`config.mk`:
```
export PLATFORM = ihp-sg13g2
export DESIGN_NAME = imem_loader
export DESIGN_NICKNAME = d
export VERILOG_FILES = /design/src/rtl/imem_loader.sv
export SDC_FILE = /design/constraint.sdc
export NUM_CORES = 1
export LEC_CHECK = 0
export BUFFER_PORTS_ARGS = -buffer_cell sg13g2_buf_2
export CORE_MARGIN = 20
export CORE_UTILIZATION = 50
export CTS_CLUSTER_SIZE = 6
export DETAILED_ROUTE_END_ITERATION = 7
export PLACE_DENSITY = 0.72
export SYNTH_ARGS = -nofsm -noshare
export SYNTH_HDL_FRONTEND = slang
export SYNTH_SLANG_ARGS = --single-unit
```
`constraint.sdc`:
```
create_clock -name clk -period 3.9 [get_ports clk]
set_input_delay 0 -clock clk [delete_from_list [all_inputs] [get_ports clk]]
set_output_delay 0 -clock clk [all_outputs]
set_load 0.03 [all_outputs]
```
`src/rtl/imem_loader.sv`:
```
// -----------------------------------------------------------------------------
// imem_loader
//
// Boot-time program loader: the writer side of the CPU instruction-memory
// path. It accepts a byte stream over a valid/ready handshake, assembles
// little-endian 32-bit instruction words, and writes them sequentially into
// instruction memory from word address 0. The CPU is held in reset until a
// complete image with a good checksum has been written.
//
// Stream format: LEN_LO, LEN_HI (N = 16-bit word count, little-endian),
// N*4 payload bytes (each word little-endian), one checksum byte. The
// checksum is the XOR of the payload bytes only.
//
// Ports:
//   clk           system clock, rising edge
//   rst           synchronous active-high reset
//   start         one-cycle pulse; arms a load from IDLE, DONE or ERR
//   in_valid      byte source has data
//   in_data       stream byte
//   in_ready      loader accepts a byte this cycle (decoded from state)
//   imem_we       one-cycle imem write strobe
//   imem_addr     word address of the write
//   imem_wdata    instruction word
//   cpu_rst       CPU reset; low only in DONE
//   busy          load in progress (LEN_LO..CSUM)
//   done          image loaded with a good checksum
//   err           load aborted (bad checksum or oversize length)
//   words_loaded  words written in the current load
// -----------------------------------------------------------------------------
module imem_loader #(
  parameter int ADDR_W = 10
) (
  input  logic              clk,
  input  logic              rst,
  input  logic              start,
  input  logic              in_valid,
  input  logic [7:0]        in_data,
  output logic              in_ready,
  output logic              imem_we,
  output logic [ADDR_W-1:0] imem_addr,
  output logic [31:0]       imem_wdata,
  output logic              cpu_rst,
  output logic              busy,
  output logic              done,
  output logic              err,
  output logic [ADDR_W:0]   words_loaded
);

  typedef enum logic [2:0] {
    S_IDLE,
    S_LEN_LO,
    S_LEN_HI,
    S_DATA,
    S_CSUM,
    S_DONE,
    S_ERR
  } state_t;

  // Largest legal word count: exactly fills the memory.
  localparam int unsigned CAP = 32'd1 << ADDR_W;

  state_t      state;
  logic [7:0]  len_lo;      // low length byte, held until the high byte arrives
  logic [15:0] len_q;       // word count N for the current load
  logic [1:0]  byte_idx;    // position of the next payload byte within its word
  logic [23:0] word_lo;     // first three bytes of the word being assembled
  logic [7:0]  acc;         // running XOR of payload bytes
  logic        accept;
  logic [15:0] len_full;

  assign accept   = in_valid && in_ready;
  assign len_full = {in_data, len_lo};

  // NOTE: every signal written in always_comb gets a default first so that no
  // path leaves it unassigned, which would otherwise infer a latch.
  always_comb begin
    in_ready = 1'b0;
    busy     = 1'b0;
    done     = 1'b0;
    err      = 1'b0;
    unique case (state)
      S_LEN_LO, S_LEN_HI, S_DATA, S_CSUM: begin
        in_ready = 1'b1;
        busy     = 1'b1;
      end
      S_DONE:  done = 1'b1;
      S_ERR:   err  = 1'b1;
      default: ;
    endcase
    // The start term re-holds the CPU in the very cycle a reload is requested,
    // before the state register has left DONE.
    cpu_rst = (state != S_DONE) || start;
  end

  // NOTE: sequential state uses non-blocking assignments only, so every flop
  // samples pre-edge values regardless of statement order.
  always_ff @(posedge clk) begin
    if (rst) begin
      state        <= S_IDLE;
      imem_we      <= 1'b0;
      imem_addr    <= '0;
      imem_wdata   <= '0;
      words_loaded <= '0;
      acc          <= '0;
      len_lo       <= '0;
      len_q        <= '0;
      byte_idx     <= '0;
      word_lo      <= '0;
    end else begin
      imem_we <= 1'b0;
      unique case (state)
        S_IDLE, S_DONE, S_ERR: begin
          if (start) begin
            state        <= S_LEN_LO;
            words_loaded <= '0;
            acc          <= '0;
            byte_idx     <= '0;
          end
        end

        S_LEN_LO: begin
          if (accept) begin
            len_lo <= in_data;
            state  <= S_LEN_HI;
          end
        end

        S_LEN_HI: begin
          if (accept) begin
            len_q <= len_full;
            if (32'(len_full) > CAP)
              state <= S_ERR;
            else if (len_full == 16'd0)
              state <= S_CSUM;
            else
              state <= S_DATA;
          end
        end

        S_DATA: begin
          if (accept) begin
            acc      <= acc ^ in_data;
            byte_idx <= byte_idx + 2'd1;
            if (byte_idx == 2'd3) begin
              // Fourth byte completes the word; the write issues next cycle
              // and the count advances with it.
              imem_we      <= 1'b1;
              imem_addr    <= words_loaded[ADDR_W-1:0];
              imem_wdata   <= {in_data, word_lo};
              words_loaded <= words_loaded + (ADDR_W+1)'(1);
              if (32'(words_loaded) + 32'd1 == 32'(len_q))
                state <= S_CSUM;
            end else begin
              // Shift right so the first byte lands in the lowest lane.
              word_lo <= {in_data, word_lo[23:8]};
            end
          end
        end

        S_CSUM: begin
          if (accept)
            state <= ((acc ^ in_data) == 8'd0) ? S_DONE : S_ERR;
        end

        default: state <= S_IDLE;
      endcase
    end
  end

endmodule
```
==> results of run 1 <==
cell families after synthesis:
family                 after synthesis
multiplexers                         4
XOR/XNOR                            17
AND/OR/NAND/NOR                    299
other                                1
buffers and inverters               67
AO/OA/AOI/OAI                      151
flip-flops                         115
metal layers:
layer	up-vias	track usage, %	part of all wire [%]
Metal1	2644	-	-
Metal2	2225	22.4	55
Metal3	126	12.1	41
Metal4	2	0	3.4
Metal5	-	0	0
layout make-up:
cell class / count / area (um^2)
clock buffer: 49 / 1500
clock inverter: 13 / 70.8
fill: 995 / 6670
inverter: 10 / 56.2
multi-input combinational: 471 / 4170
sequential: 115 / 5630
tie: 115 / 835
timing repair buffer: 134 / 1200
what timing repair did:
item / CTS / global route
hold buffers: 11 / 0
setup buffers: 0 / 0
hold endpoints to repair: 42 / 0
path summary, 6_finish.rpt:
| check | startpoint | end | slack, ps | cells after the start |
|---|---|---|---|---|
| worst min register to register | imem_wdata[5]$_SDFFE_PP0P_ | imem_wdata[5]$_SDFFE_PP0P_ | 300 | 2 |
| worst max-delay path | state[0]$_SDFFE_PP0P_ | imem_wdata[1]$_SDFFE_PP0P_ | 1820 | 9 |
| worst max register to register | state[0]$_SDFFE_PP0P_ | imem_wdata[1]$_SDFFE_PP0P_ | 1820 | 9 |
| worst min-delay path | start | byte_idx[0]$_SDFFE_PP0P_ | 150 | 6 |
worst min-delay path: stages:
cell and delay [ps]:
buf_2 60, inv_1 70, a21o_1 110, nand2_1 80, mux2_1 120, nor2_1 30
where the power goes:
part	total (mW)	switching (mW)	internal, mW
clock	1.70	0.477	1.22
sequential	1.67	0.0188	1.65
combinational	0.294	0.191	0.102
total	3.66	0.686	2.97
stage by stage:
| step | cell area [um^2] | power, mW | std cells |
|---|---|---|---|
| floorplan | 11300 | 1.89 | 768 |
| global placement | 11700 | 1.95 | 834 |
| detailed placement | 11700 | 1.96 | 834 |
| CTS | 13500 | 3.67 | 907 |
| global route | 13500 | 3.77 | 907 |
| finish | 13500 | 3.66 | 907 |
state kept, by name, summed over array words and instances (netlist names), 3 cells and up:
signal,count
acc,8
imem_addr,10
imem_wdata,32
len_lo,8
len_q,16
state,3
word_lo,24
words_loaded,11
cell usage in the layout, fill, tap and decap left out, types with 22 or more instances in the layout:
cell type	instances
nand2_1	200
dfrbpq_1	115
tiehi	115
a21oi_1	101
buf_2	70
buf_1	53
buf_8	33
o21ai_1	32
nor2_1	24
nor2b_1	22
inv_1	22
==> impl_metrics.py, run 1 <==
metrics = {
    "outcome": {
        "status": "complete, but fails checks",
        "violations": "max-fanout violations",
    },
    "worst_setup_path": {
        "crit_path_frequent_cell": "buf_1",
        "crit_buf_inv": 4,
        "cp_slowest_cell": "nor2_1",
        "start_kind": "register",
        "path_max_fanout": 8,
        "critPathCaptureType": "register",
        "arrival_ps": 2300,
        "critical_path_class": "reg2reg",
        "crit_family": "simple AND/OR/NAND/NOR gates",
        "crit_chain": "nor2b_2 -> nand3_1 -> nor2_1 -> buf_1 -> buf_1 -> buf_1 -> buf_1 -> nand2_1 -> a21oi_1",
        "cp.required_ps": 4130,
        "critPathMaxStageDelay_ps": 300,
    },
    "timing": {
        "max_slew_margin_pct": 85.4,
        "worstMarginPinSlew_ps": 367,
        "finClkSkew_ps": 4.76,
        "setup_ws_ps": 1820,
        "drv_fanout": 1,
        "finalCritPeriodShare_pct": 53.2,
        "fin_hold_ws_ps": 152,
        "rsz0062_at_grt": "false",
        "hold_violations": 0,
        "tns_ps": 0,
        "slew_viol_final": 0,
        "fmax_ghz": 0.482,
        "fin_crit_ps": 2080,
        "setup_viol": 0,
    },
    "synth": {
        "yosysTopAreaCellShare_pct": 54.0,
        "synthCells": 654,
        "ys.flop_type": "dfrbpq_1",
        "ys_seq_area_share_pct": 54.0,
        "ys_top_cells_by_count": "200 x nand2_1, 115 x dfrbpq_1, 101 x a21oi_1",
        "synth-simple-area-share_pct": 23.3,
        "synth_xor_area_share_pct": 2.37,
        "yosysMostFrequentCell": "nand2_1",
        "synth_compound_area_share_pct": 13.6,
        "synth_area_leaders": "dfrbpq_1 54%, nand2_1 14%, a21oi_1 8.8%",
        "synth_area_um2": 10400,
        "synth.area.mux_share_pct": 0.696,
        "ys_ff_latch": 115,
        "synth_top_area_cell": "dfrbpq_1",
        "postSynthAreaPerCell_um2": 16.0,
        "synth_cell_type_count": 36,
        "ys_warn_count": 1,
        "synth_comb_area_leader": "simple AND/OR/NAND/NOR gates",
    },
    "placed_design": {
        "dp_hpwl_um": 15200,
        "place.gp.congestion": 0.510,
        "io_buffers": 70,
        "pre_cts_ws_ps": 1910,
    },
    "clock_tree": {
        "root_buffer": "buf_8",
        "cts.path.max_buffers": 3,
        "cts_sinks": 115,
        "cts_made_buffers": 49,
        "ctsResizeCount": 0,
        "clock_latency_ps": 360,
        "cts_tree": "built",
        "clkSlewWorstSetupHoldPaths_ps": 20,
        "cts_max_level": 5,
    },
    "drt": {
        "dr_total_vias": 4997,
        "avgRoutedWirePerCell_um": 22.8,
        "wl_metal3_um": 8510,
        "wl_metal2_um": 11400,
        "routed_wirelength_um": 20700,
        "via_per_inst": 5.51,
        "drtAntennaViolNets": 0,
        "first_pass_iters": 4,
        "wl_metal4_um": 696,
        "route.detailed.drc": 0,
        "first_iter_violations": 260,
    },
    "grt": {
        "antenna_found_initial": 0,
        "grt_first_pass_wirelength_um": 32800,
        "overflow": 0,
        "grt_pass1_vias": 5071,
        "grt_max_degree": 17,
        "grt_usage_pct": 8.33,
    },
    "cells_and_area": {
        "layout-drive-gt1-share_pct": 14.1,
        "syn_to_final_growth_pct": 29.1,
        "final_core_util_pct": 66.9,
        "nNetsFinal": 908,
        "antennaDiodeCount": 0,
    },
    "power": {
        "power_density_nw_per_um2": 272,
        "irDropWorstVdd_v": 0.00542,
        "p_leak_nw": 498,
    },
    "floorplan": {
        "dieWidth_um": 184,
        "fp-row-count": 37,
        "tap_cells": 0,
        "io_pins": 71,
        "start_util_pct": 51.8,
        "dieArea_um2": 34000,
        "fp.dieH_um": 184,
        "coreArea_um2": 20100,
    },
    "hold_path": {
        "hp-class": "in2reg",
    },
    "run": {
        "maxCapViolCount": 0,
    },
}
Note: power is estimated with default switching activity, not from simulation.
==> inputs of run 2 (changes only) <==
ABC_AREA = 1   (was not set)
clock period = 2.11 ns   (was 3.9 ns; I/O delays follow)
==> impl_metrics.py, run 2 <==
metrics = {
    "synth": {
        "yosysTopAreaCellShare_pct": 58.0,
        "ys_warn_count": 1,
        "synth_compound_area_share_pct": 19.4,
        "synth_area_leaders": "dfrbpq_1 58%, a21oi_1 9.5%, o21ai_1 9.5%",
        "synth_comb_area_leader": "compound AO/OA/AOI/OAI gates",
        "yosysMostFrequentCell": "dfrbpq_1",
        "ys.flop_type": "dfrbpq_1",
        "ys_top_cells_by_count": "115 x dfrbpq_1, 102 x a21oi_1, 102 x o21ai_1",
        "synth_top_area_cell": "dfrbpq_1",
        "synthCells": 602,
        "synth_area_um2": 9720,
        "ys_ff_latch": 115,
        "postSynthAreaPerCell_um2": 16.1,
        "synth_cell_type_count": 27,
        "ys_seq_area_share_pct": 58.0,
        "synth_xor_area_share_pct": 2.39,
        "synth-simple-area-share_pct": 12.0,
        "synth.area.mux_share_pct": 0,
    },
    "timing": {
        "drv_fanout": 1,
        "finalCritPeriodShare_pct": 86.6,
        "fmax_ghz": 0.547,
        "setup_ws_ps": 283,
        "tns_ps": 0,
        "slew_viol_final": 0,
        "worstMarginPinSlew_ps": 368,
        "finClkSkew_ps": 7.62,
        "setup_viol": 0,
        "rsz0062_at_grt": "false",
        "hold_violations": 0,
        "fin_crit_ps": 1830,
        "max_slew_margin_pct": 85.3,
    },
    "power": {
        "power_density_nw_per_um2": 550,
        "p_leak_nw": 466,
        "irDropWorstVdd_v": 0.00594,
    },
    "hold_path": {
        "hold_end": "words_loaded[0]$_SDFFE_PP0P_",
        "min_from": "rst",
        "hp-class": "in2reg",
        "hold_depth": 4,
    },
    "worst_setup_path": {
        "rr_worst_depth": 12,
        "critPathCaptureType": "register",
        "reg2reg_from": "words_loaded[0]$_SDFFE_PP0P_",
        "critPathMaxStageDelay_ps": 270,
        "crit_family": "simple AND/OR/NAND/NOR gates",
        "cp.required_ps": 2350,
        "r2r_slack_ps": 280,
        "path_max_fanout": 8,
        "start_kind": "register",
        "arrival_ps": 2060,
        "crit_cells": 12,
        "crit_path_frequent_cell": "nand2_2",
        "r2r_end": "state[1]$_SDFFE_PP0P_",
        "cp_slowest_cell": "dfrbpq_1",
        "critical_path_class": "reg2reg",
        "crit_chain": "nand2_2 -> nor3_2 -> nand3_1 -> nor2b_2 -> nand4_1 -> xor2_1 -> xnor2_1 -> nand3_1 -> nand2_2 -> nand2_2 -> nand2_1 -> nor2b_2",
        "crit_buf_inv": 0,
    },
    "drt": {
        "drtAntennaViolNets": 0,
        "dr_total_vias": 4684,
        "route.detailed.drc": 0,
        "first_pass_iters": 4,
        "wl_metal4_um": 841,
        "via_per_inst": 5.40,
        "routed_wirelength_um": 19300,
        "wl_metal2_um": 10300,
        "first_iter_violations": 299,
        "avgRoutedWirePerCell_um": 22.2,
        "wl_metal3_um": 8150,
    },
    "placed_design": {
        "io_buffers": 70,
        "pre_cts_ws_ps": 290,
        "dp_hpwl_um": 14200,
        "place.gp.congestion": 0.545,
    },
    "floorplan": {
        "tap_cells": 0,
        "coreArea_um2": 18900,
        "fp.dieH_um": 179,
        "fp-row-count": 36,
        "dieArea_um2": 32200,
        "io_pins": 71,
        "dieWidth_um": 179,
        "start_util_pct": 51.3,
    },
    "cells_and_area": {
        "antennaDiodeCount": 0,
        "largest_reg_flops": 32,
        "largestRegisters": "imem_wdata x32, word_lo x24, len_q x16",
        "max_flop_register": "imem_wdata",
        "layout-drive-gt1-share_pct": 15.3,
        "nNetsFinal": 868,
        "layout_common_cells": "115 x dfrbpq_1, 115 x tiehi, 102 x a21oi_1, 102 x o21ai_1, 92 x inv_1",
        "fillers": 885,
        "syn_to_final_growth_pct": 33.3,
    },
    "clock_tree": {
        "clock_latency_ps": 360,
        "root_buffer": "buf_8",
        "cts_tree": "built",
        "ctsResizeCount": 0,
        "cts.path.max_buffers": 3,
        "clkSlewWorstSetupHoldPaths_ps": 20,
        "cts_max_level": 5,
        "cts_made_buffers": 49,
        "cts_sinks": 115,
    },
    "grt": {
        "grt_first_pass_wirelength_um": 30200,
        "overflow": 0,
        "antenna_found_initial": 0,
        "grt_max_degree": 17,
        "grt_pass1_vias": 4726,
        "grt_usage_pct": 8.23,
    },
    "outcome": {
        "violations": "max-fanout violations",
        "status": "complete, but fails checks",
    },
    "run": {
        "maxCapViolCount": 0,
    },
}
## run 2: changes by cell type in the layout (fill, tap and decap cells not counted), sizes merged, moves of 6 or more
| cell | previous run | this run |
|---|---|---|
| a22oi | 12 | 1 |
| and2 | 8 | 1 |
| and3 | 6 | 0 |
| inv | 23 | 93 |
| nand2 | 200 | 79 |
| nand3 | 8 | 17 |
| nor2b | 23 | 7 |
| o21ai | 32 | 102 |
## run 2: worst max-delay path by stage
stage / to / slack (ps) / from
2_1_floorplan: state[0]$_SDFFE_PP0P_ / 460 / words_loaded[0]$_SDFFE_PP0P_
3_3_place_gp: state[1]$_SDFFE_PP0P_ / 430 / words_loaded[0]$_SDFFE_PP0P_
3_5_place_dp: state[1]$_SDFFE_PP0P_ / 290 / words_loaded[0]$_SDFFE_PP0P_
4_1_cts: state[1]$_SDFFE_PP0P_ / 280 / words_loaded[0]$_SDFFE_PP0P_
5_1_grt: state[1]$_SDFFE_PP0P_ / 110 / words_loaded[0]$_SDFFE_PP0P_
6_report: state[1]$_SDFFE_PP0P_ / 280 / words_loaded[0]$_SDFFE_PP0P_
## run 2: timing repair
item | 4_1_cts | 5_1_grt
hold buffers | 12 | 0
hold endpoints to repair | 48 | 0
setup buffers | 0 | 0
## run 2: worst register-to-register path: stages (launching register included)
cell and delay [ps]:
dfrbpq_1 270, nand2_2 100, nor3_2 100, nand3_1 150, nor2b_2 90, nand4_1 250, xor2_1 190, xnor2_1 120
nand3_1 140, nand2_2 70, nand2_2 70, nand2_1 50, nor2b_2 100
## run 2: cells by family after synthesis
| family | after synthesis |
|---|---|
| flops | 115 |
| simple gates | 142 |
| other cells | 1 |
| buf+inv | 121 |
| compound gates | 207 |
| xor+xnor | 16 |
## run 2: layer usage
| layer | share of wire (%) | track usage [%] | vias up |
|---|---|---|---|
| Metal2 | 53 | 21.9 | 2064 |
| Metal5 | 0 | 0 | - |
| Metal3 | 42 | 12.2 | 139 |
| Metal1 | - | - | 2481 |
| Metal4 | 4.4 | 0 | 0 |
## run 2: cell type report
cell class,count,area (um^2),area share [%]
clock buffer,49,1500,11.6
tie,115,835,6.44
clock inverter,13,70.8,0.546
multi-input combinational,365,3290,25.4
timing repair buffer,130,1180,9.13
sequential,115,5630,43.5
inverter,80,437,3.38
## run 2: power breakdown
| group | internal [mW] | total [mW] | switching (mW) |
|---|---|---|---|
| Clock | 2.26 | 3.15 | 0.885 |
| Sequential | 3.19 | 3.25 | 0.0599 |
| Combinational | 0.254 | 0.730 | 0.476 |
| Total | 5.70 | 7.12 | 1.42 |
## run 2: per-stage QoR
stage / total power [mW] / cell area (um^2) / hold slack [ps] / cells / utilization, %
after floorplan: 3.77 / 10500 / 131 / 716 / -
after global placement: 3.94 / 11200 / 176 / 793 / 59.0
after detailed placement: 3.97 / 11200 / 187 / 793 / 59.0
after CTS: 7.13 / 13000 / 215 / 867 / 68.4
after global routing: 7.34 / 13000 / 236 / 867 / 68.4
final: 7.12 / 13000 / 227 / 867 / 68.4
==> inputs of run 3 (changes only) <==
CORE_MARGIN = not set   (was 20)
==> impl_metrics.py, run 3 (synthesis results as in run 2) <==
metrics = {
    "power": {
        "clockPowerShare_pct": 44.2,
        "p_sw_share_pct": 19.7,
        "power_frac_comb_pct": 10.1,
        "switchingPower_mw": 1.40,
        "power_density_nw_per_um2": 548,
        "seq_power_share_pct": 45.7,
        "intPower_mw": 5.70,
        "p_leak_nw": 458,
        "irDropWorstVdd_v": 0.0157,
    },
    "floorplan": {
        "fp-row-count": 36,
        "dieArea_um2": 30400,
        "coreArea_um2": 18900,
        "fp.dieH_um": 174,
        "io_pins": 71,
        "start_util_pct": 51.5,
        "dieWidth_um": 174,
        "tap_cells": 0,
    },
    "hold_path": {
        "hp-class": "in2reg",
    },
    "outcome": {
        "status": "complete, but fails checks",
        "violations": "max-fanout violations",
    },
    "grt": {
        "grt_pass1_vias": 4839,
        "overflow": 0,
        "grt_usage_pct": 8.46,
        "antenna_found_initial": 0,
        "grt_first_pass_wirelength_um": 30100,
        "grt_max_degree": 17,
    },
    "placed_design": {
        "dp_hpwl_um": 13600,
        "place.gp.congestion": 0.545,
        "dpl-instance-area_um2": 11200,
        "io_buffers": 70,
    },
    "cells_and_area": {
        "antennaDiodeCount": 0,
        "nNetsFinal": 871,
        "largestRegisters": "imem_wdata x32, word_lo x24, len_q x16",
        "largest_reg_flops": 32,
        "fin_area_um2": 13000,
        "multiInputGateArea_um2": 3290,
        "final-seq-area_um2": 5630,
        "max_flop_register": "imem_wdata",
        "fillers": 905,
        "layout_common_cells": "115 x dfrbpq_1, 115 x tiehi, 102 x a21oi_1, 102 x o21ai_1, 92 x inv_1",
        "syn_to_final_growth_pct": 33.4,
        "layout-drive-gt1-share_pct": 15.1,
    },
    "timing": {
        "drv_fanout": 1,
        "rsz0062_at_grt": "false",
        "fin_crit_ps": 1830,
        "max_slew_margin_pct": 90.0,
        "worstMarginPinSlew_ps": 251,
        "slew_viol_final": 0,
        "setup_viol": 0,
        "hold_violations": 0,
        "tns_ps": 0,
        "finClkSkew_ps": 4.88,
        "fin_hold_ws_ps": 191,
        "fmax_ghz": 0.545,
        "finalCritPeriodShare_pct": 86.9,
    },
    "clock_tree": {
        "cts_max_level": 5,
        "holdBufCountCts": 11,
        "clkSlewWorstSetupHoldPaths_ps": 20,
        "ctsResizeCount": 0,
        "cts_made_buffers": 49,
        "cts_sinks": 115,
        "post-cts-setup-buffers": 0,
        "clock_latency_ps": 360,
        "cts_tree": "built",
        "cts.path.max_buffers": 3,
        "root_buffer": "buf_8",
    },
    "drt": {
        "routed_wirelength_um": 18400,
        "first_iter_violations": 188,
        "route.detailed.drc": 0,
        "dr_total_vias": 4610,
        "via_per_inst": 5.30,
        "avgRoutedWirePerCell_um": 21.1,
        "first_pass_iters": 4,
        "drtAntennaViolNets": 0,
    },
    "worst_setup_path": {
        "arrival_ps": 2070,
        "start_kind": "register",
        "critPathCaptureType": "register",
        "path_max_fanout": 8,
        "setup.worst_path.end": "state[1]$_SDFFE_PP0P_",
        "r2r_end": "state[1]$_SDFFE_PP0P_",
        "cp.required_ps": 2340,
        "reg2reg_from": "words_loaded[0]$_SDFFE_PP0P_",
        "crit_start": "words_loaded[0]$_SDFFE_PP0P_",
        "critical_path_class": "reg2reg",
        "rr_worst_depth": 12,
        "r2r_slack_ps": 280,
    },
    "run": {
        "maxCapViolCount": 0,
    },
}
## run 3: changes by cell type in the layout (fill, tap and decap cells not counted), sizes merged
cell,previous run,this run
buf,167,171
dlygate4sd3,12,11
## run 3: how the worst min path moves through the flow
stage / from / endpoint / cells past startpoint
6_report: rst / imem_we$_SDFF_PP0_ / 3
3_5_place_dp: rst / imem_we$_SDFF_PP0_ / 2
3_3_place_gp: rst / imem_we$_SDFF_PP0_ / 2
5_1_grt: rst / imem_we$_SDFF_PP0_ / 3
2_1_floorplan: rst / words_loaded[10]$_SDFFE_PP0P_ / 3
4_1_cts: rst / imem_we$_SDFF_PP0_ / 3
## run 3: layer usage
metal / global-route usage [%] / vias to the layer above / wire (um)
Metal1: - / 2479 / -
Metal2: 21.4 / 2051 / 9690
Metal3: 13.3 / 80 / 8200
Metal4: 0.119 / 0 / 506
Metal5: 0 / - / 0
## run 3: power by group through the flow
stage	combinational [mW]	sequential [mW]	clock, mW
after floorplan	0.518	3.25	0
after global placement	0.673	3.26	0
after detailed placement	0.698	3.27	0
after CTS	0.717	3.25	3.17
after global routing	0.805	3.26	3.29
final	0.721	3.25	3.14
## run 3: through the flow
step | std cells | setup slack (ps) | power (mW) | utilization (%)
floorplan | 716 | 459 | 3.77 | -
global placement | 797 | 413 | 3.94 | 59.4
detailed placement | 797 | 288 | 3.97 | 59.4
CTS | 870 | 264 | 7.13 | 68.7
global route | 870 | 57.1 | 7.35 | 68.7
finish | 870 | 276 | 7.11 | 68.7
## run 3: area by class of cell
| cell class | instances | area share, % |
|---|---|---|
| flip-flops and latches | 115 | 43.5 |
| multi-input cells | 365 | 25.4 |
| clock buffers | 49 | 11.6 |
| repair buffers | 133 | 9.20 |
| tie cells | 115 | 6.44 |
| inverters | 80 | 3.37 |
| clock inverters | 13 | 0.546 |
## run 3: worst max-delay path, cell delays in order (launching register included)
cell and delay, ps:
dfrbpq_1 280, nand2_2 110, nor3_2 100, nand3_1 170
nor2b_2 80, nand4_1 230, xor2_1 190, xnor2_1 120
nand3_1 140, nand2_2 70, nand2_2 70, nand2_1 60
nor2b_2 100
